This design was run with a modified .lib file in place of the original IHP SG13G2 PDK's. Gate delays, capacitances and power were changed (see the excerpt below), so these are not the results of the original IHP SG13G2. The PDK's .lef, .gds and wire RC files are unchanged.

**src/rtl/pll_drp_if.sv**
```systemverilog
// DRP access bus between a configuration master and the PLL register bank.
// Master drives address/strobe/data, slave returns read data and DRDY.
interface pll_drp_if;
  logic [6:0]  DADDR;
  logic        DEN;
  logic        DWE;
  logic [15:0] DI;
  logic [15:0] DO;
  logic        DRDY;

  modport master (
    output DADDR, DEN, DWE, DI,
    input  DO, DRDY
  );

  modport slave (
    input  DADDR, DEN, DWE, DI,
    output DO, DRDY
  );
endinterface

```
**src/rtl/pll_drp.sv**
```systemverilog
// PLL/MMCM DRP register bank with 7-series ClkReg1/ClkReg2/DivReg decode.
// Optional PLL_DRP_WRITE_LOCK_EN: writes only land while PLL_RST is high.
module pll_drp #(
  parameter int CHANNELS     = 6,
  parameter int DRDY_LATENCY = 3
) (
  input  logic                    DCLK,
  input  logic                    RST_N,
  pll_drp_if.slave                drp,
  input  logic                    PLL_RST,
  output logic                    DRP_ERR,
  output logic                    CFG_UPDATE,
  output logic [8*CHANNELS-1:0]   CLKOUT_DIVIDE,
  output logic [8*CHANNELS-1:0]   CLKOUT_HIGH_HALF,
  output logic [9*CHANNELS-1:0]   CLKOUT_PHASE,
  output logic [7:0]              CLKFBOUT_MULT,
  output logic [7:0]              DIVCLK_DIVIDE
);

  typedef enum logic {IDLE, BUSY} state_t;

  localparam logic [3:0] LAT  = 4'(DRDY_LATENCY);
  localparam bit         FAST = (DRDY_LATENCY == 1);

  state_t      state;
  logic [3:0]  cnt;
  logic [6:0]  a_addr;
  logic        a_we;
  logic [15:0] a_di;
  logic        pend;

  logic [15:0] r1 [CHANNELS];
  logic [7:0]  r2 [CHANNELS];
  logic [15:0] fb1;
  logic [7:0]  fb2;
  logic [13:0] dv;

  logic [6:0]  acc_addr;
  logic        acc_we;
  logic [15:0] acc_di;
  logic        acc_lock;
  logic        fire;
  logic        mapped;
  logic        wr_ok;
  logic [15:0] rdata;
  logic [15:0] wmask;

  function automatic logic [7:0] len(
    input logic [5:0] v
  );
    return (v == 6'd0) ? 8'd64 : {2'b00, v};
  endfunction

  function automatic logic [7:0] divide(
    input logic [5:0] h,
    input logic [5:0] l,
    input logic       nc
  );
    return nc ? 8'd1 : len(h) + len(l);
  endfunction

  function automatic logic [7:0] half(
    input logic [5:0] h,
    input logic       e,
    input logic       nc
  );
    return nc ? 8'd1 : (len(h) << 1) + {7'd0, e};
  endfunction

  // With latency 1 the completing edge is the accepting edge,
  // so the access is taken straight from the bus.
  always_comb begin
    if (state == IDLE) begin
      acc_addr = drp.DADDR;
      acc_we   = drp.DWE;
      acc_di   = drp.DI;
    end else begin
      acc_addr = a_addr;
      acc_we   = a_we;
      acc_di   = a_di;
    end
  end

`ifdef PLL_DRP_WRITE_LOCK_EN
  logic a_lock;
  assign acc_lock = (state == IDLE) ? PLL_RST : a_lock;
  always_ff @(posedge DCLK) begin
    if (!RST_N)
      a_lock <= 1'b0;
    else if (state == IDLE && drp.DEN)
      a_lock <= PLL_RST;
  end
`else
  logic unused_pll_rst;
  assign acc_lock       = 1'b1;
  assign unused_pll_rst = PLL_RST;
`endif

  always_comb begin
    rdata  = '0;
    wmask  = '0;
    mapped = 1'b0;
    for (int i = 0; i < CHANNELS; i++) begin
      if (acc_addr == 7'(8 + 2*i)) begin
        rdata  = r1[i];
        wmask  = 16'hFFFF;
        mapped = 1'b1;
      end
      if (acc_addr == 7'(9 + 2*i)) begin
        rdata  = {8'h00, r2[i]};
        wmask  = 16'h00FF;
        mapped = 1'b1;
      end
    end
    case (acc_addr)
      7'h14: begin
        rdata  = fb1;
        wmask  = 16'hFFFF;
        mapped = 1'b1;
      end
      7'h15: begin
        rdata  = {8'h00, fb2};
        wmask  = 16'h00FF;
        mapped = 1'b1;
      end
      7'h16: begin
        rdata  = {2'b00, dv};
        wmask  = 16'h3FFF;
        mapped = 1'b1;
      end
      default: ;
    endcase
  end

  assign fire  = FAST ? (state == IDLE && drp.DEN)
                      : (state == BUSY && cnt == 4'd2);
  assign wr_ok = fire && acc_we && mapped && acc_lock;

  always_ff @(posedge DCLK) begin
    if (!RST_N) begin
      state      <= IDLE;
      cnt        <= '0;
      a_addr     <= '0;
      a_we       <= 1'b0;
      a_di       <= '0;
      pend       <= 1'b0;
      drp.DRDY   <= 1'b0;
      drp.DO     <= '0;
      DRP_ERR    <= 1'b0;
      CFG_UPDATE <= 1'b0;
      for (int i = 0; i < CHANNELS; i++) begin
        r1[i] <= 16'h0041;
        r2[i] <= 8'h00;
      end
      fb1 <= 16'h0041;
      fb2 <= 8'h00;
      dv  <= 14'h1041;
    end else begin
      drp.DRDY   <= fire;
      drp.DO     <= (fire && !acc_we) ? rdata : 16'h0000;
      pend       <= wr_ok && ((acc_di & wmask) != rdata);
      CFG_UPDATE <= pend;
      case (state)
        IDLE: if (drp.DEN) begin
          state  <= BUSY;
          cnt    <= LAT;
          a_addr <= drp.DADDR;
          a_we   <= drp.DWE;
          a_di   <= drp.DI;
        end
        BUSY: begin
          cnt <= cnt - 4'd1;
          if (drp.DEN)
            DRP_ERR <= 1'b1;
          if (cnt == 4'd1)
            state <= IDLE;
        end
      endcase
`ifdef PLL_DRP_WRITE_LOCK_EN
      if (fire && acc_we && mapped && !acc_lock)
        DRP_ERR <= 1'b1;
`endif
      if (wr_ok) begin
        for (int i = 0; i < CHANNELS; i++) begin
          if (acc_addr == 7'(8 + 2*i))
            r1[i] <= acc_di;
          if (acc_addr == 7'(9 + 2*i))
            r2[i] <= acc_di[7:0];
        end
        if (acc_addr == 7'h14)
          fb1 <= acc_di;
        if (acc_addr == 7'h15)
          fb2 <= acc_di[7:0];
        if (acc_addr == 7'h16)
          dv <= acc_di[13:0];
      end
    end
  end

  always_ff @(posedge DCLK) begin
    if (!RST_N) begin
      for (int i = 0; i < CHANNELS; i++) begin
        CLKOUT_DIVIDE[8*i +: 8]    <= 8'd2;
        CLKOUT_HIGH_HALF[8*i +: 8] <= 8'd2;
        CLKOUT_PHASE[9*i +: 9]     <= 9'd0;
      end
      CLKFBOUT_MULT <= 8'd2;
      DIVCLK_DIVIDE <= 8'd1;
    end else begin
      for (int i = 0; i < CHANNELS; i++) begin
        CLKOUT_DIVIDE[8*i +: 8] <=
          divide(r1[i][11:6], r1[i][5:0], r2[i][6]);
        CLKOUT_HIGH_HALF[8*i +: 8] <=
          half(r1[i][11:6], r2[i][7], r2[i][6]);
        CLKOUT_PHASE[9*i +: 9] <=
          {r2[i][5:0], r1[i][15:13]};
      end
      CLKFBOUT_MULT <= divide(fb1[11:6], fb1[5:0], fb2[6]);
      DIVCLK_DIVIDE <= divide(dv[11:6], dv[5:0], dv[12]);
    end
  end

  // Feedback phase/edge and DivReg edge are stored for readback only.
  logic unused_bits;
  assign unused_bits = ^{fb1[15:12], fb2[7], fb2[5:0], dv[13]};

endmodule

```
**src/flat_wrapper.sv**
```systemverilog
// flat-port wrapper written by rule: the top's interface ports become plain ports
module pll_drp_flat 
#(
  parameter int CHANNELS     = 6,
  parameter int DRDY_LATENCY = 3
)
  (DCLK, RST_N, PLL_RST, DRP_ERR, CFG_UPDATE, CLKOUT_DIVIDE, CLKOUT_HIGH_HALF, CLKOUT_PHASE, CLKFBOUT_MULT, DIVCLK_DIVIDE, drp_DADDR, drp_DEN, drp_DWE, drp_DI, drp_DO, drp_DRDY);
  pll_drp_if drp_i ();
  input  logic DCLK;
  input  logic RST_N;
  input  logic PLL_RST;
  output logic DRP_ERR;
  output logic CFG_UPDATE;
  output logic [8*CHANNELS-1:0] CLKOUT_DIVIDE;
  output logic [8*CHANNELS-1:0] CLKOUT_HIGH_HALF;
  output logic [9*CHANNELS-1:0] CLKOUT_PHASE;
  output logic [7:0] CLKFBOUT_MULT;
  output logic [7:0] DIVCLK_DIVIDE;
  input wire logic [$bits(drp_i.DADDR)-1:0] drp_DADDR;
  input wire logic [$bits(drp_i.DEN)-1:0] drp_DEN;
  input wire logic [$bits(drp_i.DWE)-1:0] drp_DWE;
  input wire logic [$bits(drp_i.DI)-1:0] drp_DI;
  output wire logic [$bits(drp_i.DO)-1:0] drp_DO;
  output wire logic [$bits(drp_i.DRDY)-1:0] drp_DRDY;
  assign drp_i.DADDR = drp_DADDR;
  assign drp_i.DEN = drp_DEN;
  assign drp_i.DWE = drp_DWE;
  assign drp_i.DI = drp_DI;
  assign drp_DO = drp_i.DO;
  assign drp_DRDY = drp_i.DRDY;
  pll_drp #(.CHANNELS(CHANNELS), .DRDY_LATENCY(DRDY_LATENCY)) u_core (.DCLK(DCLK), .RST_N(RST_N), .drp(drp_i), .PLL_RST(PLL_RST), .DRP_ERR(DRP_ERR), .CFG_UPDATE(CFG_UPDATE), .CLKOUT_DIVIDE(CLKOUT_DIVIDE), .CLKOUT_HIGH_HALF(CLKOUT_HIGH_HALF), .CLKOUT_PHASE(CLKOUT_PHASE), .CLKFBOUT_MULT(CLKFBOUT_MULT), .DIVCLK_DIVIDE(DIVCLK_DIVIDE));
endmodule
```
**config.mk**
```make
export PLATFORM = ihp-sg13g2
export DESIGN_NAME = pll_drp_flat
export DESIGN_NICKNAME = d
export VERILOG_FILES = /design/src/rtl/pll_drp_if.sv /design/src/rtl/pll_drp.sv /design/src/flat_wrapper.sv
export SDC_FILE = /design/constraint.sdc
export NUM_CORES = 1
export LEC_CHECK = 0
export BUFFER_PORTS_ARGS = -buffer_cell sg13g2_buf_2
export CAP_MARGIN = 20
export CORE_UTILIZATION = 45
export DETAILED_ROUTE_END_ITERATION = 16
export LIB_FILES = /design/modified/sg13g2_stdcell_typ_1p20V_25C.lib
export PLACE_DENSITY_LB_ADDON = 0.1
export SLEW_MARGIN = 20
export SYNTH_ARGS = -nofsm -noshare
export SYNTH_HDL_FRONTEND = slang
export SYNTH_SLANG_ARGS = --single-unit
```
**constraint.sdc**
```tcl
create_clock -name DCLK -period 7.93 [get_ports DCLK]
set_clock_uncertainty 0.05 [all_clocks]
set_input_delay 0.793 -clock DCLK [delete_from_list [all_inputs] [get_ports DCLK]]
set_output_delay 0.793 -clock DCLK [all_outputs]
set_load 0.01 [all_outputs]
```
**ihp-sg13g2_excerpts/config.mk**
```make
# Some lines of ihp-sg13g2/config.mk
# The design's config.mk overrides what is set with ?=.
export DONT_USE_CELLS += \
sg13g2_lgcp_1 \
sg13g2_sighold \
sg13g2_slgcp_1 \
sg13g2_dfrbp_2
export IO_PLACER_V ?= Metal2
export IO_PLACER_H ?= Metal3
export CORE_MARGIN ?= 17.5
export PLACE_DENSITY ?= 0.65
export MIN_ROUTING_LAYER    ?= Metal2
export MAX_ROUTING_LAYER    ?= Metal5
```
**ihp-sg13g2_excerpts/tech.lef**
```lef
# Some lines of ihp-sg13g2/lef/sg13g2_tech.lef
LAYER Metal2
  TYPE ROUTING ;
  DIRECTION VERTICAL ;
  PITCH 0.48 ;
  WIDTH 0.20 ;
END Metal2
LAYER Metal3
  TYPE ROUTING ;
  DIRECTION HORIZONTAL ;
  PITCH 0.42 ;
  WIDTH 0.20 ;
END Metal3
LAYER Metal4
  TYPE ROUTING ;
  DIRECTION VERTICAL ;
  PITCH 0.48 ;
  WIDTH 0.20 ;
END Metal4
LAYER Metal5
  TYPE ROUTING ;
  DIRECTION HORIZONTAL ;
  PITCH 0.42 ;
  WIDTH 0.20 ;
END Metal5
# Some lines of ihp-sg13g2/lef/sg13g2_stdcell.lef
SITE CoreSite
  CLASS CORE ;
  SIZE 0.48 BY 3.78 ;
END CoreSite
```
**ihp-sg13g2_excerpts/setRC.tcl**
```tcl
# Some lines of ihp-sg13g2/setRC.tcl
# kohm/um and pF/um, for estimates until the routed wires are extracted.
set_layer_rc -layer Metal2 -resistance 2.53519E-03 -capacitance 1.69121E-04
set_layer_rc -layer Metal3 -resistance 1.54329E-03 -capacitance 1.82832E-04
set_layer_rc -layer Metal4 -resistance 6.31424E-04 -capacitance 1.66454E-04
set_layer_rc -layer Metal5 -resistance 6.84051E-04 -capacitance 8.57431E-05
set_wire_rc -signal -resistance 2.07259E-03 -capacitance 1.73072E-04
set_wire_rc -clock -resistance 2.48603E-03 -capacitance 1.44812E-04
```
**ihp-sg13g2_excerpts/modified/cells.lib**
```liberty
/* modified .lib: these are not the original PDK's values */
/* Excerpt of the modified library that the flow read. Cells: for some kinds of gate, the type with
   the most total area after synthesis of run 1. Some cells of the worst setup path after layout of
   run 1 are included. Delay tables are given for some arcs of that path, cut to the rows and
   columns near its slews and loads. Where several tables fit an arc's edges, the slowest sets its
   delay; tables that set no delay on this path are left out. Further tables are examples, with
   their first few index points only. Other cells, attributes and tables are omitted. */
/* /design/modified/sg13g2_stdcell_typ_1p20V_25C.lib (modified) */
library (sg13g2_stdcell_typ_1p20V_25C) {
  delay_model : table_lookup;
  capacitive_load_unit (1,pf);
  leakage_power_unit : "1pW";
  time_unit : "1ns";
  voltage_unit : "1V";
  nom_voltage : 1.2;
  power_lut_template (POWER_7x7ds1) {
    variable_1 : input_transition_time;
    variable_2 : total_output_net_capacitance;
  }
  lu_table_template (TIMING_DELAY_7x7ds1) {
    variable_1 : input_net_transition;
    variable_2 : total_output_net_capacitance;
  }
  power_lut_template (passive_POWER_7x1ds1) {
    variable_1 : input_transition_time;
  }
  cell (sg13g2_a21oi_1) {
    area : 9.072;
    cell_leakage_power : 274.745;
    pin (Y) {
      direction : "output";
      function : "!((A1*A2)+B1)";
    }
    pin (A1) {
      direction : "input";
      capacitance : 0.00412907;
    }
    pin (A2) {
      direction : "input";
      capacitance : 0.0041778;
    }
    pin (B1) {
      direction : "input";
      capacitance : 0.00394326;
    }
  }
  cell (sg13g2_a221oi_1) {
    area : 14.5152;
    pin (Y) {
      direction : "output";
      function : "!((A1*A2)+(B1*B2)+C1)";
      timing () {
        related_pin : "A2";
        timing_sense : negative_unate;
        timing_type : combinational;
        when : "(A1 * B1 * !B2 * !C1)";
        cell_rise (TIMING_DELAY_7x7ds1) {
          index_1 ("0.0966, 0.174, 0.3294");
          index_2 ("0.001, 0.0234");
          values ( \
            "0.250132, 0.587669", \
            "0.284676, 0.627013", \
            "0.336381, 0.698106" \
          );
        }
      }
    }
    pin (A1) {
      direction : "input";
      capacitance : 0.00406417;
    }
    pin (A2) {
      direction : "input";
      capacitance : 0.00411338;
    }
    pin (B1) {
      direction : "input";
      capacitance : 0.00400661;
    }
    pin (B2) {
      direction : "input";
      capacitance : 0.00413821;
    }
    pin (C1) {
      direction : "input";
      capacitance : 0.00391258;
    }
  }
  cell (sg13g2_and2_1) {
    area : 9.072;
    cell_leakage_power : 217.424;
    pin (X) {
      direction : "output";
      function : "(A*B)";
      timing () {
        related_pin : "A";
        timing_sense : positive_unate;
        timing_type : combinational;
        cell_rise (TIMING_DELAY_7x7ds1) {
          index_1 ("0.0186, 0.0966, 0.174");
          index_2 ("0.001, 0.0234");
          values ( \
            "0.107402, 0.218833", \
            "0.159549, 0.272557", \
            "0.19377, 0.308116" \
          );
        }
      }
    }
    pin (A) {
      direction : "input";
      capacitance : 0.00261884;
    }
    pin (B) {
      direction : "input";
      capacitance : 0.0026122;
    }
  }
  cell (sg13g2_buf_1) {
    area : 7.2576;
    cell_leakage_power : 274.689;
    pin (X) {
      direction : "output";
      function : "A";
      timing () {
        related_pin : "A";
        timing_sense : positive_unate;
        timing_type : combinational;
        cell_rise (TIMING_DELAY_7x7ds1) {
          index_1 ("0.174, 0.3294, 0.6408");
          index_2 ("0.039, 0.0648");
          values ( \
            "0.227204, 0.303456", \
            "0.260957, 0.336865", \
            "0.309644, 0.385455" \
          );
        }
      }
    }
    pin (A) {
      direction : "input";
      capacitance : 0.002535;
    }
  }
  cell (sg13g2_dfrbpq_1) {
    area : 48.9888;
    cell_leakage_power : 719.828;
    pin (Q) {
      direction : "output";
      function : "IQ";
      timing () {
        related_pin : "CLK";
        timing_sense : non_unate;
        timing_type : rising_edge;
        cell_fall (TIMING_DELAY_7x7ds1) {
          index_1 ("0.0186, 0.0966, 0.174");
          index_2 ("0.001, 0.0234");
          values ( \
            "0.300856, 0.40778", \
            "0.374193, 0.481363", \
            "0.423495, 0.530609" \
          );
        }
      }
    }
    pin (CLK) {
      direction : "input";
      capacitance : 0.00293586;
      internal_power () {
        rise_power (passive_POWER_7x1ds1) {
          index_1 ("0.0186, 0.0966, 0.174");
          values ( \
            "0.0143608, 0.0138587, 0.013893" \
          );
        }
      }
    }
    pin (D) {
      direction : "input";
      capacitance : 0.0015048;
    }
    pin (RESET_B) {
      direction : "input";
      capacitance : 0.00539186;
    }
    ff (IQ,IQN) {
      clear : "RESET_B'";
      clocked_on : "CLK";
      next_state : "D";
    }
  }
  cell (sg13g2_inv_1) {
    area : 5.4432;
    cell_leakage_power : 145.537;
    pin (Y) {
      direction : "output";
      function : "!(A)";
      timing () {
        related_pin : "A";
        timing_sense : negative_unate;
        timing_type : combinational;
        cell_rise (TIMING_DELAY_7x7ds1) {
          index_1 ("0.0186, 0.0966, 0.174");
          index_2 ("0.001, 0.0234, 0.039");
          values ( \
            "0.0289962, 0.119705, 0.180673", \
            "0.0561651, 0.179604, 0.243002", \
            "0.0697376, 0.227052, 0.297844" \
          );
        }
      }
    }
    pin (A) {
      direction : "input";
      capacitance : 0.0025807;
    }
  }
  cell (sg13g2_mux2_1) {
    area : 18.144;
    cell_leakage_power : 620.774;
    pin (X) {
      direction : "output";
      function : "(!S*A0)+(S*A1)";
      timing () {
        related_pin : "A0";
        timing_sense : positive_unate;
        timing_type : combinational;
        cell_rise (TIMING_DELAY_7x7ds1) {
          index_1 ("0.0186, 0.0966, 0.174");
          index_2 ("0.001, 0.0234");
          values ( \
            "0.0925374, 0.175255", \
            "0.134134, 0.217242", \
            "0.162441, 0.246594" \
          );
        }
      }
    }
    pin (A0) {
      direction : "input";
      capacitance : 0.00369813;
    }
    pin (A1) {
      direction : "input";
      capacitance : 0.00383653;
    }
    pin (S) {
      direction : "input";
      capacitance : 0.00671691;
    }
  }
  cell (sg13g2_nand3_1) {
    area : 9.072;
    cell_leakage_power : 205.756;
    pin (Y) {
      direction : "output";
      function : "!(A*B*C)";
      timing () {
        related_pin : "A";
        timing_sense : negative_unate;
        timing_type : combinational;
        cell_rise (TIMING_DELAY_7x7ds1) {
          index_1 ("0.0186, 0.0966");
          index_2 ("0.001, 0.0234");
          values ( \
            "0.0486753, 0.169836", \
            "0.093659, 0.251499" \
          );
        }
      }
    }
    pin (A) {
      direction : "input";
      capacitance : 0.00293737;
    }
    pin (B) {
      direction : "input";
      capacitance : 0.00306968;
    }
    pin (C) {
      direction : "input";
      capacitance : 0.00303875;
    }
  }
  cell (sg13g2_nor2_1) {
    area : 7.2576;
    cell_leakage_power : 121.898;
    pin (Y) {
      direction : "output";
      function : "!(A+B)";
      internal_power () {
        related_pin : "B";
        rise_power (POWER_7x7ds1) {
          index_1 ("0.0186, 0.0966");
          index_2 ("0.001, 0.0234");
          values ( \
            "0.00388612, 0.00461298", \
            "0.003741, 0.00417232" \
          );
        }
      }
    }
    pin (A) {
      direction : "input";
      capacitance : 0.00386166;
    }
    pin (B) {
      direction : "input";
      capacitance : 0.00370721;
    }
  }
  cell (sg13g2_nor2b_1) {
    area : 9.072;
    pin (Y) {
      direction : "output";
      function : "!(A+!B_N)";
      timing () {
        related_pin : "A";
        timing_sense : negative_unate;
        timing_type : combinational;
        cell_fall (TIMING_DELAY_7x7ds1) {
          index_1 ("0.174, 0.3294");
          index_2 ("0.001, 0.0234");
          values ( \
            "0.0909838, 0.257431", \
            "0.114828, 0.343267" \
          );
        }
      }
    }
    pin (A) {
      direction : "input";
      capacitance : 0.00371282;
    }
    pin (B_N) {
      direction : "input";
      capacitance : 0.00287773;
    }
  }
  cell (sg13g2_o21ai_1) {
    area : 9.072;
    cell_leakage_power : 203.89;
    pin (Y) {
      direction : "output";
      function : "!((A1+A2)*B1)";
      timing () {
        related_pin : "B1";
        timing_sense : negative_unate;
        timing_type : combinational;
        when : "(!A1 * A2)";
        cell_fall (TIMING_DELAY_7x7ds1) {
          index_1 ("0.0966, 0.174, 0.3294, 0.6408");
          index_2 ("0.001, 0.0234");
          values ( \
            "0.0908341, 0.291882", \
            "0.110371, 0.351625", \
            "0.135367, 0.44375", \
            "0.167606, 0.576624" \
          );
        }
      }
      internal_power () {
        related_pin : "B1";
        rise_power (POWER_7x7ds1) {
          index_1 ("0.0186, 0.0966, 0.174");
          index_2 ("0.001, 0.0234, 0.039");
          values ( \
            "0.00271004, 0.00353186, 0.00351966", \
            "0.00246462, 0.00315416, 0.00321652", \
            "0.00270189, 0.00292268, 0.00314088" \
          );
        }
      }
    }
    pin (A1) {
      direction : "input";
      capacitance : 0.00310183;
    }
    pin (A2) {
      direction : "input";
      capacitance : 0.00307335;
    }
    pin (B1) {
      direction : "input";
      capacitance : 0.00295286;
    }
  }
  cell (sg13g2_or2_1) {
    area : 9.072;
    pin (X) {
      direction : "output";
      function : "(A+B)";
      timing () {
        related_pin : "B";
        timing_sense : positive_unate;
        timing_type : combinational;
        cell_fall (TIMING_DELAY_7x7ds1) {
          index_1 ("0.0966, 0.174");
          index_2 ("0.001, 0.0234, 0.039");
          values ( \
            "0.195842, 0.304811, 0.364871", \
            "0.233471, 0.344955, 0.405402" \
          );
        }
      }
    }
    pin (A) {
      direction : "input";
      capacitance : 0.00274031;
    }
    pin (B) {
      direction : "input";
      capacitance : 0.0025498;
    }
  }
  cell (sg13g2_or4_1) {
    area : 14.5152;
    cell_leakage_power : 239.53;
    pin (X) {
      direction : "output";
      function : "(A+B+C+D)";
    }
    pin (A) {
      direction : "input";
      capacitance : 0.00287251;
    }
    pin (B) {
      direction : "input";
      capacitance : 0.00277184;
    }
    pin (C) {
      direction : "input";
      capacitance : 0.00273547;
    }
    pin (D) {
      direction : "input";
      capacitance : 0.00264434;
    }
  }
  cell (sg13g2_tiehi) {
    area : 7.2576;
    cell_leakage_power : 99.293;
    pin (L_HI) {
      direction : "output";
      function : "1";
    }
  }
  cell (sg13g2_xnor2_1) {
    area : 14.5152;
    cell_leakage_power : 323.313;
    pin (Y) {
      direction : "output";
      function : "!(A^B)";
    }
    pin (A) {
      direction : "input";
      capacitance : 0.00680237;
    }
    pin (B) {
      direction : "input";
      capacitance : 0.00615686;
    }
  }
  cell (sg13g2_xor2_1) {
    area : 14.5152;
    pin (X) {
      direction : "output";
      function : "(A^B)";
      timing () {
        related_pin : "B";
        timing_sense : positive_unate;
        timing_type : combinational;
        when : "!A";
        cell_fall (TIMING_DELAY_7x7ds1) {
          index_1 ("0.174, 0.3294");
          index_2 ("0.001, 0.0234, 0.039");
          values ( \
            "0.157451, 0.232882, 0.275265", \
            "0.193009, 0.272122, 0.314584" \
          );
        }
      }
    }
    pin (A) {
      direction : "input";
      capacitance : 0.00695178;
    }
    pin (B) {
      direction : "input";
      capacitance : 0.00621409;
    }
  }
}
```
(results with the modified .lib)
-- Yosys cells after proc, flatten, opt, wreduce, memory -nomap -nowiden
Memories as Yosys holds them, arrays and structs flattened.
Index checks and enable logic that the tools add are counted.
- register bits: 253
- latch bits: 0
- memory bits (writable): 144
- ROM bits: 0
- input bits: 28
- output and inout bits: 185
- word-level logic and storage cells: 255
- memories kept: 2
- add/sub/neg operators: 15
- $mul: 0
- div/mod/pow operators: 0
- $lt $le $gt $ge: 0
- equal/unequal tests: 19
- shift-type cells: 0
- muxes and demuxes: 136
- bitwise logic cells: 15
- reductions and logical operators: 37
- memory list (name ; depth ; width ; read ports ; clocked after memory_dff ; write ports ; RTL line ; text):
    u_core.r1 ; 6 ; 16 ; 6 ; 0 ; 6 ; pll_drp.sv:32 ; logic [15:0] r1 [CHANNELS];
    u_core.r2 ; 6 ; 8 ; 6 ; 0 ; 6 ; pll_drp.sv:33 ; logic [7:0] r2 [CHANNELS];
- operators with widths (kind ; number):
    $mux 16 ; 31
    $mux 7 ; 17
    $logic_not 6->1 ; 16
    $pmux 16 s3 ; 2
    $mux 1 ; 64
    $add 7x7->8 ; 7
    $eq 7x4->1 const B ; 8
    $eq 7x5->1 const B ; 7
    $add 8x1->8 ; 6
    $mux 8 ; 6
    $mux 2 ; 13
    $and 16x16->16 ; 1
    $ne 16x16->1 ; 1
    $reduce_or 2->1 ; 8
    $or 1x1->1 ; 12
    $reduce_and 2->1 ; 6
    $add 8x8->8 ; 1
    $pmux 4 s2 ; 1
    $logic_and 1x1->1 ; 5
    $eq 4x1->1 const B ; 1
    $eq 4x2->1 const B ; 1
    $mux 4 ; 1
    $sub 4x1->4 const B ; 1
    $reduce_or 3->1 ; 1
    other kinds (4) ; 5

-- Logic depth before layout (Yosys ltp)
Gate-level depths: netlist of run 1.
- depth in word-level cells: 20
- gate-level depth with buffers: 16
- depth with buffers taken out: 10

-- Worst setup path after synthesis of run 1
OpenSTA, ideal clock, no wires.
- kind: input to register
- start: in drp_DADDR[0]
- end: reg u_core.pend
- setup time: 0.268 ns
- arrival time: 3.196 ns
- data required time: 7.612 ns
- setup slack: 4.416 ns
- stages: 15
- cell sequence: buf_4 or2_1 buf_2 o21ai_1 buf_4 buf_8 buf_2 a22oi_1 nor2_1 nor4_1 xor2_1 nor4_1 o21ai_1 a221oi_1 nor2b_1
- cells in the longest elaborated chain, start to end: 18
- elaborated cells on any way between the ends: 60
- classes of those cells: 16 x eq/ne; 40 x mux; 1 x bitwise; 3 x reduce/logical
- ends and longest elaborated chain (item ; RTL line ; text):
    start, declared ; flat_wrapper.sv:19 ; input wire logic [$bits(drp_i.DADDR)-1:0] drp_DADDR;
    $mux 7 (*) ; pll_drp.sv:73 ; if (state == IDLE) begin
    $eq 7x4->1 ; pll_drp.sv:104 ; if (acc_addr == 7'(8 + 2*i)) begin
    $mux 16 ; pll_drp.sv:104 ;
    $mux 16 ; pll_drp.sv:109 ; if (acc_addr == 7'(9 + 2*i)) begin
    $mux 16 ; pll_drp.sv:104 ;
    $mux 16 ; pll_drp.sv:109 ;
    $mux 16 ; pll_drp.sv:104 ;
    $mux 16 ; pll_drp.sv:109 ;
    [... 2 more ...] ; -- ;
    $mux 16 ; pll_drp.sv:104 ;
    $mux 16 ; pll_drp.sv:109 ;
    $mux 16 ; pll_drp.sv:104 ;
    $mux 16 ; pll_drp.sv:109 ;
    $pmux 16 s3 ; pll_drp.sv:115 ; case (acc_addr)
    $and 16x16->16 ; pll_drp.sv:161 ; pend <= wr_ok && ((acc_di & wmask) != rdata);
    $ne 16x16->1 ; pll_drp.sv:161 ;
    $logic_and 1x1->1 (*) ; pll_drp.sv:161 ;
    end signal, assigned ; pll_drp.sv:161 ;
    end, declared ; pll_drp.sv:30 ; logic pend;
Mark *: on every way between the ends. The rest lies on a longest branch, timed or not.
A chain may end at the register's enable or synchronous reset.

-- Worst setup path after layout of run 1
- start: reg u_core.state
- end: reg u_core.pend
- cells in the longest elaborated chain, start to end: 18
- elaborated cells on any way between the ends: 64
- classes of those cells: 16 x eq/ne; 42 x mux; 1 x bitwise; 5 x reduce/logical
- ends and longest elaborated chain (item ; RTL line ; text):
    start, declared ; pll_drp.sv:25 ; state_t state;
    start signal, assigned ; pll_drp.sv:141 ; state <= IDLE;
    start signal, assigned ; pll_drp.sv:165 ; state <= BUSY;
    start signal, assigned ; pll_drp.sv:176 ; state <= IDLE;
    $mux 7 ; pll_drp.sv:73 ;
    $eq 7x4->1 ; pll_drp.sv:104 ;
    $mux 16 ; pll_drp.sv:104 ;
    $mux 16 ; pll_drp.sv:109 ;
    $mux 16 ; pll_drp.sv:104 ;
    $mux 16 ; pll_drp.sv:109 ;
    $mux 16 ; pll_drp.sv:104 ;
    $mux 16 ; pll_drp.sv:109 ;
    [... 2 more ...] ; -- ;
    $mux 16 ; pll_drp.sv:104 ;
    $mux 16 ; pll_drp.sv:109 ;
    $mux 16 ; pll_drp.sv:104 ;
    $mux 16 ; pll_drp.sv:109 ;
    $pmux 16 s3 ; pll_drp.sv:115 ;
    $and 16x16->16 ; pll_drp.sv:161 ;
    $ne 16x16->1 ; pll_drp.sv:161 ;
    $logic_and 1x1->1 (*) ; pll_drp.sv:161 ;
Marks and branches as above.

-- Cells and area after synthesis of run 1, for the excerpt's cell types
- cells by type (library cell ; number ; area (µm²)):
    dfrbpq_1 ; 397 ; 19448.6
    o21ai_1 ; 179 ; 1623.9
    nor2_1 ; 220 ; 1596.7
    a21oi_1 ; 150 ; 1360.8
    buf_1 ; 183 ; 1328.1
    and2_1 ; 116 ; 1052.4
    nand3_1 ; 104 ; 943.5
    xnor2_1 ; 56 ; 812.9
    xor2_1 ; 42 ; 609.6
    inv_1 ; 60 ; 326.6
    mux2_1 ; 17 ; 308.4
    nor2b_1 ; 28 ; 254.0
    a221oi_1 ; 17 ; 246.8
    or4_1 ; 8 ; 116.1
    or2_1 ; 11 ; 99.8
    tiehi ; 1 ; 7.3
    types not in the excerpt (23) ; 478 ; 4901.8
    total ; 2067 ; 35037.2

-- Cell delays on the worst setup path of the routed design of run 1
Loads are pin plus wire capacitance. Wire resistance can move a delay away from a plain table lookup.
- kind: register to register
- clock arrival at the launching flip-flop: 0.3193 ns
- arc by arc (library cell ; arc ; transitions ; input wire delay (ns) ; slew at the input (ns) ; fanout ; load capacitance (pF) ; arc delay (ns) ; arrival at the output (ns)):
    dfrbpq_1 ; CLK to Q ; rise to fall ; 0.0000 ; 0.0274 ; 6 ; 0.0214 ; 0.4067 ; 0.7260
    buf_1 ; A to X ; fall to fall ; 0.0001 ; 0.1430 ; 5 ; 0.0232 ; 0.1633 ; 0.8894
    buf_1 ; A to X ; fall to fall ; 0.0003 ; 0.0843 ; 8 ; 0.0376 ; 0.1783 ; 1.0680
    buf_1 ; A to X ; fall to fall ; 0.0006 ; 0.1293 ; 6 ; 0.0319 ; 0.1803 ; 1.2490
    or2_1 ; B to X ; fall to fall ; 0.0002 ; 0.1113 ; 3 ; 0.0148 ; 0.2704 ; 1.5196
    o21ai_1 ; A2 to Y ; fall to rise ; 0.0001 ; 0.1047 ; 3 ; 0.0310 ; 0.5444 ; 2.0641
    buf_1 ; A to X ; rise to rise ; 0.0003 ; 0.5808 ; 8 ; 0.0643 ; 0.3732 ; 2.4377
    buf_1 ; A to X ; rise to rise ; 0.0013 ; 0.2828 ; 8 ; 0.0640 ; 0.3233 ; 2.7623
    a22oi_1 ; A2 to Y ; rise to fall ; 0.0013 ; 0.2806 ; 1 ; 0.0150 ; 0.3382 ; 3.1018
    o21ai_1 ; A2 to Y ; fall to rise ; 0.0003 ; 0.3068 ; 1 ; 0.0141 ; 0.4518 ; 3.5539
    nor4_1 ; D to Y ; rise to fall ; 0.0004 ; 0.3650 ; 2 ; 0.0162 ; 0.2948 ; 3.8491
    xor2_1 ; B to X ; fall to fall ; 0.0001 ; 0.2186 ; 1 ; 0.0061 ; 0.1852 ; 4.0344
    nor4_1 ; B to Y ; fall to rise ; 0.0000 ; 0.1626 ; 1 ; 0.0064 ; 0.3608 ; 4.3952
    o21ai_1 ; B1 to Y ; rise to fall ; 0.0001 ; 0.3020 ; 1 ; 0.0123 ; 0.2802 ; 4.6755
    a221oi_1 ; A2 to Y ; fall to rise ; 0.0002 ; 0.2282 ; 1 ; 0.0091 ; 0.4293 ; 5.1049
    nor2b_1 ; A to Y ; rise to fall ; 0.0001 ; 0.3268 ; 1 ; 0.0020 ; 0.1242 ; 5.2292
- arrival time: 5.2292 ns
- data required time: 7.9256 ns
- setup slack: 2.6964 ns

(results with the modified .lib)
==> summary.txt, run 1 <==
syn avg cell area -> 17.0 sq um
Distinct cells, synth -> 39
cell area after synthesis -> 0.0350 sq mm
period utilization -> 66.0%
YS warnings -> 3
DR vias/cell -> 5.96
Total Routed Length -> 85000 microns
die height -> 314 microns
Slowest cell on crit path -> o21ai_1
dpl ws -> 2.72 ns
Final Hold Vio Count -> 0
clock root buffer -> buf_16
I/O pin total -> 213
Top FF cell, synth -> dfrbpq_1
first-pass GRT wire length -> 123000 microns
number of global-route vias before repair -> 15.5k
total setup buffers inserted after CTS -> 0
gr ovfl total -> 0
reg2reg start -> u_core.state
GPL Wtd Cong -> 0.542
Global Route Usage Sum -> 11.1%
post-CTS resize count -> 0
Fmax -> 0.191 GHz
WHS Path Cells -> 1
worst hold slack -> 0.563 ns
Critical Path Fanout Max -> 8
max-fanout violation count -> 0
Final Max Slew Viols -> 0
Starting Density -> 45.6%
Worst Min Path Start -> u_core.r2[0][10]
clock sink count -> 397
initial antenna violation count -> 0
H-tree levels -> 3
n_diodes -> 0
Yosys top cell by area -> dfrbpq_1
min-delay worst type -> flop to flop
dpl hpwl -> 67400 microns
RSZ-0062 raised after global routing -> no
Clock Latency Late Sink -> 0.32 ns
final setup margin -> 2.70 ns
critical path type -> flop to flop
Slew headroom -> 51.4%
post-synthesis sequential area ratio -> 55.5%
Post-CTS Hold Buffers -> 0
CP dominant cell by count -> buf_1
worst slew pin tran -> 1.22 ns
wire length on Metal3 -> 39100 microns
slowest stage delay, CP -> 0.54 ns
ranking of synthesized cells by area -> dfrbpq_1 56%, o21ai_1 4.6%, nor2_1 4.6%
RR Endpoint -> u_core.pend
Hold Crit Endpoint -> u_core.CLKOUT_PHASE[14]
Rows -> 73
wire length on Metal2 -> 40700 microns
DRT iter0 DRCs -> 960
DR vias -> 15.7k
Core Area -> 0.0768 sq mm
Clock transition at path regs -> 0.03 ns
Worst R2R Setup Slack -> 2.70 ns
P per Cell Area -> 136 mW/mm^2
share of layout cells above drive strength 1 -> 11.3%
P_leak -> 4230 nW
Final min period -> 5.23 ns
Die W -> 314 microns
total CTS buffers -> 59
crit path cell chain -> buf_1, buf_1, buf_1, or2_1, o21ai_1, buf_1, buf_1, a22oi_1, o21ai_1, nor4_1, xor2_1, nor4_1, o21ai_1, a221oi_1, nor2b_1
PortBufs -> 211
outcome -> complete, no violations
DRC violations left -> 0
setup TNS -> 0 ns
WL/cell -> 32.3 microns
Antenna Nets Post-Route -> 0
Worst setup EP type -> flop
most instantiated cells after synthesis -> 397 x dfrbpq_1, 220 x nor2_1, 183 x buf_1
fin nets -> 2651
CTS tree -> done
CP arrival -> 5.23 ns
Synth top area share -> 55.5%
largest net degree at the start of global routing -> 9
Tap Count -> 0
die area -> 0.0986 sq mm
max-cap violations -> 0
First-pass DRT Iterations -> 5
critical path launch point type -> flop
cell with the most instances after synthesis -> dfrbpq_1
Routed Metal4 length -> 4880 microns
Setup violations, final -> 0
Area growth, synth to finish -> 18.5%
Clock Tree Buf Depth -> 3
post-synthesis register bit count -> 397
Synth Instances -> 2067
R2R cell count -> 15
IR drop worst, VDD -> 0.00239 V
Crit path required time -> 7.93 ns
[metrics by stage]
stage                     power [mW]  std cells  area (sq um)  utilization, %
final                           5.65       2628         41500            54.0
after global placement          3.73       2562         38500            50.2
after global routing            5.75       2628         41500            54.0
after CTS                       5.66       2628         41500            54.0
after detailed placement        3.74       2562         38500            50.2
after floorplan                 3.68       2463         37900               -
[sequential cells by signal, indices dropped and copies added, names as in the netlist]
| name | cells |
|---|---|
| u_core.CFG_UPDATE | 1 |
| u_core.fb1 | 16 |
| u_core.r1 | 96 |
| u_core.DIVCLK_DIVIDE | 8 |
| u_core.pend | 1 |
| u_core.DRP_ERR | 1 |
| u_core.cnt | 4 |
| u_core.drp.DRDY | 1 |
| u_core.state | 1 |
| u_core.CLKOUT_PHASE | 54 |
| u_core.drp.DO | 16 |
| u_core.a_we | 1 |
| u_core.CLKFBOUT_MULT | 8 |
| u_core.a_di | 16 |
| u_core.a_addr | 7 |
| u_core.r2 | 48 |
| u_core.fb2 | 8 |
| u_core.CLKOUT_DIVIDE | 48 |
| u_core.dv | 14 |
| u_core.CLKOUT_HIGH_HALF | 48 |
[cell usage in the layout, fill, tap and decap left out, drive strengths merged]
cell	instances
and3	5
nand2b	60
a22oi	67
a21o	15
a21oi	152
a221oi	17
xor2	42
nor2b	29
or3	1
nand3b	4
nor3	49
nor2	224
o21ai	179
nand4	21
mux2	18
xnor2	56
inv	61
or4	8
nor4	31
and2	116
buf	439
or2	11
nand3	104
nand2	116
dfrbpq	397
and4	9
tiehi	397
[routing by layer]
layer	GRT usage (%)	share of wire, %
Metal4	0.614	5.7
Metal5	0.0350	0.42
Metal3	18.6	46
Metal2	25.8	48
[where the power goes]
group          internal, mW  total [mW]  switching (mW)
Sequential             3.51        3.51         0.00453
Combinational        0.0490       0.196           0.147
Clock                  1.29        1.94           0.642
[worst max-delay path by stage]
stage                 startpoint  cells after the start  slack, ns     endpoint
floorplan           drp_DADDR[0]                     15       4.42  u_core.pend
finish              u_core.state                     15       2.70  u_core.pend
CTS                 u_core.state                     16       2.90  u_core.pend
global route        u_core.state                     16       2.49  u_core.pend
detailed placement  drp_DADDR[6]                     13       2.72  u_core.pend
global placement    drp_DADDR[5]                     13       2.87  u_core.pend
[worst max-delay path, delay by kind of cell, from the launching register on]
kind / cells / cell delay [ns]
AOI/OAI and AO/OA: 5 / 2.04
xor gates and xnor gates: 1 / 0.19
buffers and inverters: 5 / 1.21
DFF: 1 / 0.41
and+or+nand+nor: 4 / 1.04
[logic make-up (layout without fill, tap and decap cells)]
logic type	after synthesis	in the layout	synth area share (%)
xor gates and xnor gates	98	98	4.06
AOI/OAI and AO/OA	430	430	11.9
buffers and inverters	335	500	7.98
and+or+nand+nor	788	788	19.6
other	1	397	0.0207
muxes	18	18	0.937
DFF	397	397	55.5
[area by class of cell]
cell class	instances	area (sq um)
tie cells	397	2880
multi-input cells	1334	12800
clock buffers	66	2970
flip-flops and latches	397	19400
fillers	4309	35300
inverters	61	334
repair buffers	373	3090
(Power assumes the default switching activity.)
==> run 2, diff against run 1 <==
==> constraint.sdc (replaced) <==
create_clock -name DCLK -period 5.5 [get_ports DCLK]
set_clock_uncertainty 0.05 [all_clocks]
set_input_delay 0.55 -clock DCLK [delete_from_list [all_inputs] [get_ports DCLK]]
set_output_delay 0.55 -clock DCLK [all_outputs]
set_load 0.01 [all_outputs]
(results with the modified .lib)
==> run 2 against run 1 <==
Sequential cell count unchanged. Clock power rose by 44%. Die area is the same. Global-route usage is 0.091 points higher. First-iteration DRC count rose by 8.2%. Routed wire length is 0.73% higher. Setup slack got worse by 2.3 ns. Highest routed layer unchanged. Critical path depth down 1. Final cell count grew 1.1%. Largest power group unchanged.
==> summary.txt, run 2 (synthesized netlist as in run 1, its figures left out) <==
RSZ-0062 raised after global routing -> no
first-pass GRT wire length -> 123000 microns
WL/cell -> 32.2 microns
Area growth, synth to finish -> 19.1%
Worst R2R Setup Slack -> 0.42 ns
CTS tree -> done
GPL Wtd Cong -> 0.523
I/O pin total -> 213
critical path launch point type -> flop
commonest cells after routing, fill and taps aside -> 397 x dfrbpq_1, 397 x tiehi, 220 x nor2_1
Hold Crit Endpoint -> u_core.a_we
WP buf/inv -> 5
post-CTS resize count -> 0
Final Hold Vio Count -> 0
n_diodes -> 0
DR vias -> 15.7k
Post-DP Area -> 0.0388 sq mm
P per Cell Area -> 195 mW/mm^2
Worst Min Path Start -> drp_DWE
Clock transition at path regs -> 0.03 ns
Sequential Area -> 0.0194 sq mm
critical path type -> flop to flop
Final Non-Filler Cells -> 2658
PortBufs -> 211
cell family with most CP delay -> simple AND/OR/NAND/NOR gates
Final Max Slew Viols -> 0
Clock Tree Buf Depth -> 3
max-fanout violation count -> 0
setup TNS -> 0 ns
outcome -> complete, no violations
Power, Total -> 8.15 mW
CP dominant cell by count -> buf_1
reg2reg start -> u_core.state
placed insts -> 2592
Fmax -> 0.197 GHz
number of global-route vias before repair -> 15.5k
Top reg by flops -> u_core.r1
clock sink count -> 397
total setup buffers inserted after CTS -> 0
Worst setup EP type -> flop
DRT iter0 DRCs -> 1039
design area -> 0.0417 sq mm
DRC violations left -> 0
WHS Path Cells -> 3
share of layout cells above drive strength 1 -> 11.3%
Final min period -> 5.08 ns
clock root buffer -> buf_16
Clock Latency Late Sink -> 0.33 ns
slowest stage delay, CP -> 0.84 ns
die area -> 0.0986 sq mm
crit path cell chain -> buf_1, buf_1, inv_2, buf_1, mux2_1, buf_1, or4_1, nand4_1, nor4_1, nand4_1, xor2_1, nand4_1, a221oi_1, nor2b_1
Antenna Nets Post-Route -> 0
DR vias/cell -> 5.90
Slowest cell on crit path -> nand4_1
worst slew pin tran -> 1.21 ns
IR drop worst, VDD -> 0.00481 V
P_leak -> 4200 nW
total CTS buffers -> 59
Rows -> 73
Post-CTS Hold Buffers -> 0
CP arrival -> 5.10 ns
H-tree levels -> 3
Core Area -> 0.0768 sq mm
max reg flops -> 96
Global Route Usage Sum -> 11.2%
Largest regs -> u_core.r1 (96), u_core.CLKOUT_PHASE (54)
Crit path required time -> 5.52 ns
area taken by multi-input logic gates -> 0.0128 sq mm
max-cap violations -> 0
largest net degree at the start of global routing -> 9
R2R cell count -> 14
Total Routed Length -> 85600 microns
Critical Path Fanout Max -> 8
period utilization -> 92.4%
Filler cells -> 4320
final core occ -> 54.3%
initial antenna violation count -> 1
fin nets -> 2681
die height -> 314 microns
Die W -> 314 microns
gr ovfl total -> 0
First-pass DRT Iterations -> 5
dpl hpwl -> 68400 microns
min-delay worst type -> primary input to flop
RR Endpoint -> u_core.pend
Slew headroom -> 51.7%
Tap Count -> 0
Starting Density -> 45.6%
Setup violations, final -> 0
[run 2: cell count changes in the layout (fill, tap and decap cells not counted), sizes merged]
cell	change
buf	+30
[run 2: report_power, final]
| part | switching, mW | internal (mW) | total (mW) |
|---|---|---|---|
| clock network | 0.924 | 1.87 | 2.79 |
| registers | 0.00708 | 5.06 | 5.07 |
| logic | 0.213 | 0.0735 | 0.287 |
| total | 1.14 | 7.00 | 8.15 |
[run 2: worst register-to-register path: cells and delay by family, from the launching register on]
kind,cells,stage delay (ns)
AOI/OAI and AO/OA,1,0.32
xor gates and xnor gates,1,0.19
buffers and inverters,5,1.05
DFF,1,0.50
muxes,1,0.35
and+or+nand+nor,6,2.36
[run 2: worst max path at each step]
stage                             from     endpoint  depth (start not counted)
after floorplan           drp_DADDR[0]  u_core.pend                         15
after global placement    u_core.state  u_core.pend                         14
after detailed placement  u_core.state  u_core.pend                         14
after CTS                 u_core.state  u_core.pend                         14
after global routing      u_core.state  u_core.pend                         14
final                     u_core.state  u_core.pend                         14
[run 2: through the flow]
stage	hold WS (ns)	setup WS, ns
2_1_floorplan	0.436	2.23
3_3_place_gp	0.537	0.629
3_5_place_dp	0.534	0.636
4_1_cts	0.458	0.623
5_1_grt	0.491	0.281
6_report	0.513	0.416
[run 2: cell type report]
class                           count  area share, %
Sequential cell                   397           46.6
Multi-Input combinational cell   1334           30.6
Timing Repair Buffer              403           7.95
Clock buffer                       66           7.12
Tie cell                          397           6.90
Inverter                           61          0.800
[run 2: routing by layer]
metal	vias up	track usage [%]	wire length [microns]
Metal1	7979	-	-
Metal2	7214	26.2	42000
Metal3	481	18.8	39600
Metal4	17	0.493	3880
Metal5	-	0.00700	178
==> run 3, diff against run 2 <==
==> constraint.sdc (replaced) <==
create_clock -name DCLK -period 5.5 [get_ports DCLK]
set_clock_uncertainty 0.05 [all_clocks]
set_input_delay 1.1 -clock DCLK [delete_from_list [all_inputs] [get_ports DCLK]]
set_output_delay 1.1 -clock DCLK [all_outputs]
set_load 0.01 [all_outputs]
(results with the modified .lib)
==> run 3 against run 2 <==
Clock-buffer cell count did not move. Combinational power hardly changed. Power barely moved. Cell area grew 0.23%. Register-to-register slack better by 0.18 ns.
==> summary.txt, run 3 (synthesized netlist as in run 1, its figures left out) <==
Area growth, synth to finish -> 19.4%
Gate power share -> 3.5%
critical path launch point type -> flop
Sequential Power Share -> 62.3%
Top reg by flops -> u_core.r1
Fmax -> 0.204 GHz
Routed Metal4 length -> 4850 microns
wire length on Metal2 -> 40700 microns
Post-DP Area -> 0.0389 sq mm
I/O pin total -> 213
First-pass DRT Iterations -> 5
switching power of the nets -> 1.14 mW
Global Route Usage Sum -> 11.1%
DR vias -> 15.8k
Tap Count -> 0
total setup buffers inserted after CTS -> 0
WL/cell -> 31.9 microns
Antenna Nets Post-Route -> 0
clock sink count -> 397
total CTS buffers -> 59
Total Routed Length -> 85100 microns
Clk pwr share -> 34.2%
initial antenna violation count -> 0
DR vias/cell -> 5.93
worst slew pin tran -> 1.16 ns
min-delay worst type -> flop to flop
P per Cell Area -> 195 mW/mm^2
internal power -> 7.00 mW
Clock Latency Late Sink -> 0.33 ns
fin nets -> 2692
period utilization -> 89.2%
worst hold slack -> 0.544 ns
Crit path required time -> 5.51 ns
Slew headroom -> 53.7%
clock root buffer -> buf_16
setup TNS -> 0 ns
die height -> 314 microns
dpl hpwl -> 68400 microns
Setup violations, final -> 0
Post-CTS Hold Buffers -> 0
IR drop worst, VDD -> 0.00654 V
PortBufs -> 211
first-pass GRT wire length -> 122000 microns
die area -> 0.0986 sq mm
Die W -> 314 microns
Rows -> 73
H-tree levels -> 3
share of layout cells above drive strength 1 -> 11.7%
number of global-route vias before repair -> 15.4k
CP arrival -> 4.92 ns
DRC violations left -> 0
design area -> 0.0418 sq mm
Core Area -> 0.0768 sq mm
GPL Wtd Cong -> 0.549
outcome -> complete, no violations
Final Hold Vio Count -> 0
Largest regs -> u_core.r1 (96), u_core.CLKOUT_PHASE (54)
commonest cells after routing, fill and taps aside -> 397 x dfrbpq_1, 397 x tiehi, 225 x buf_2
critical path type -> flop to flop
DRT iter0 DRCs -> 1052
n_diodes -> 0
Clock transition at path regs -> 0.03 ns
Worst R2R Setup Slack -> 0.59 ns
wire length on Metal3 -> 39500 microns
gr ovfl total -> 0
Critical Path Fanout Max -> 8
max-fanout violation count -> 0
max-cap violations -> 0
Final min period -> 4.91 ns
Final Max Slew Viols -> 0
Clock Tree Buf Depth -> 3
P_leak -> 4200 nW
sw frac -> 13.9%
CTS tree -> done
largest net degree at the start of global routing -> 9
RSZ-0062 raised after global routing -> no
post-CTS resize count -> 0
max reg flops -> 96
Worst setup EP type -> flop
Starting Density -> 45.6%
run 3: area by class of cell:
class / count / area (sq um)
tie: 397 / 2880
fill: 4318 / 35000
inverter: 61 / 334
timing repair buffer: 414 / 3410
multi-input combinational: 1334 / 12800
clock buffer: 66 / 2970
sequential: 397 / 19400
run 3: power groups by stage:
stage | sequential [mW] | clock (mW) | combinational, mW
floorplan | 5.11 | 0 | 0.202
global placement | 5.11 | 0 | 0.277
detailed placement | 5.11 | 0 | 0.278
CTS | 5.07 | 2.81 | 0.278
global route | 5.07 | 2.91 | 0.310
finish | 5.07 | 2.79 | 0.287
run 3: final timing paths:
kind                          from                       to  cells after the start
hold / removal    u_core.r1[0][31]  u_core.CLKOUT_PHASE[11]                      1
setup / recovery      u_core.state              u_core.pend                     14
setup reg to reg      u_core.state              u_core.pend                     14
hold reg to reg   u_core.r1[0][31]  u_core.CLKOUT_PHASE[11]                      1
run 3: worst max-delay path, cell delays in order, from the launching register on:
cell	delay, ns
dfrbpq_1	0.56
buf_1	0.26
buf_1	0.21
or2_1	0.24
o21ai_1	0.42
buf_1	0.24
buf_1	0.16
a22oi_1	0.20
a21oi_1	0.23
nor3_1	0.69
nand2_1	0.32
a221oi_1	0.32
nand4_1	0.33
a221oi_1	0.28
nor2b_1	0.13
run 3: per-stage QoR:
| stage | util, % | std cells | worst slack (ns) | total power, mW |
|---|---|---|---|---|
| final | 54.5 | 2669 | 0.592 | 8.14 |
| after global routing | 54.5 | 2669 | 0.352 | 8.29 |
| after CTS | 54.5 | 2669 | 0.724 | 8.15 |
| after detailed placement | 50.6 | 2603 | 0.571 | 5.39 |
| after global placement | 50.6 | 2603 | 0.563 | 5.39 |
| after floorplan | - | 2463 | 1.68 | 5.31 |
run 3: routing by layer:
layer   global-route usage, %  share of wire [%]  up-vias
Metal3                   18.6                 46      577
Metal2                   26.1                 48     7259
Metal1                      -                  -     7992
Metal5                      0              0.021        -
Metal4                  0.432                5.7        8
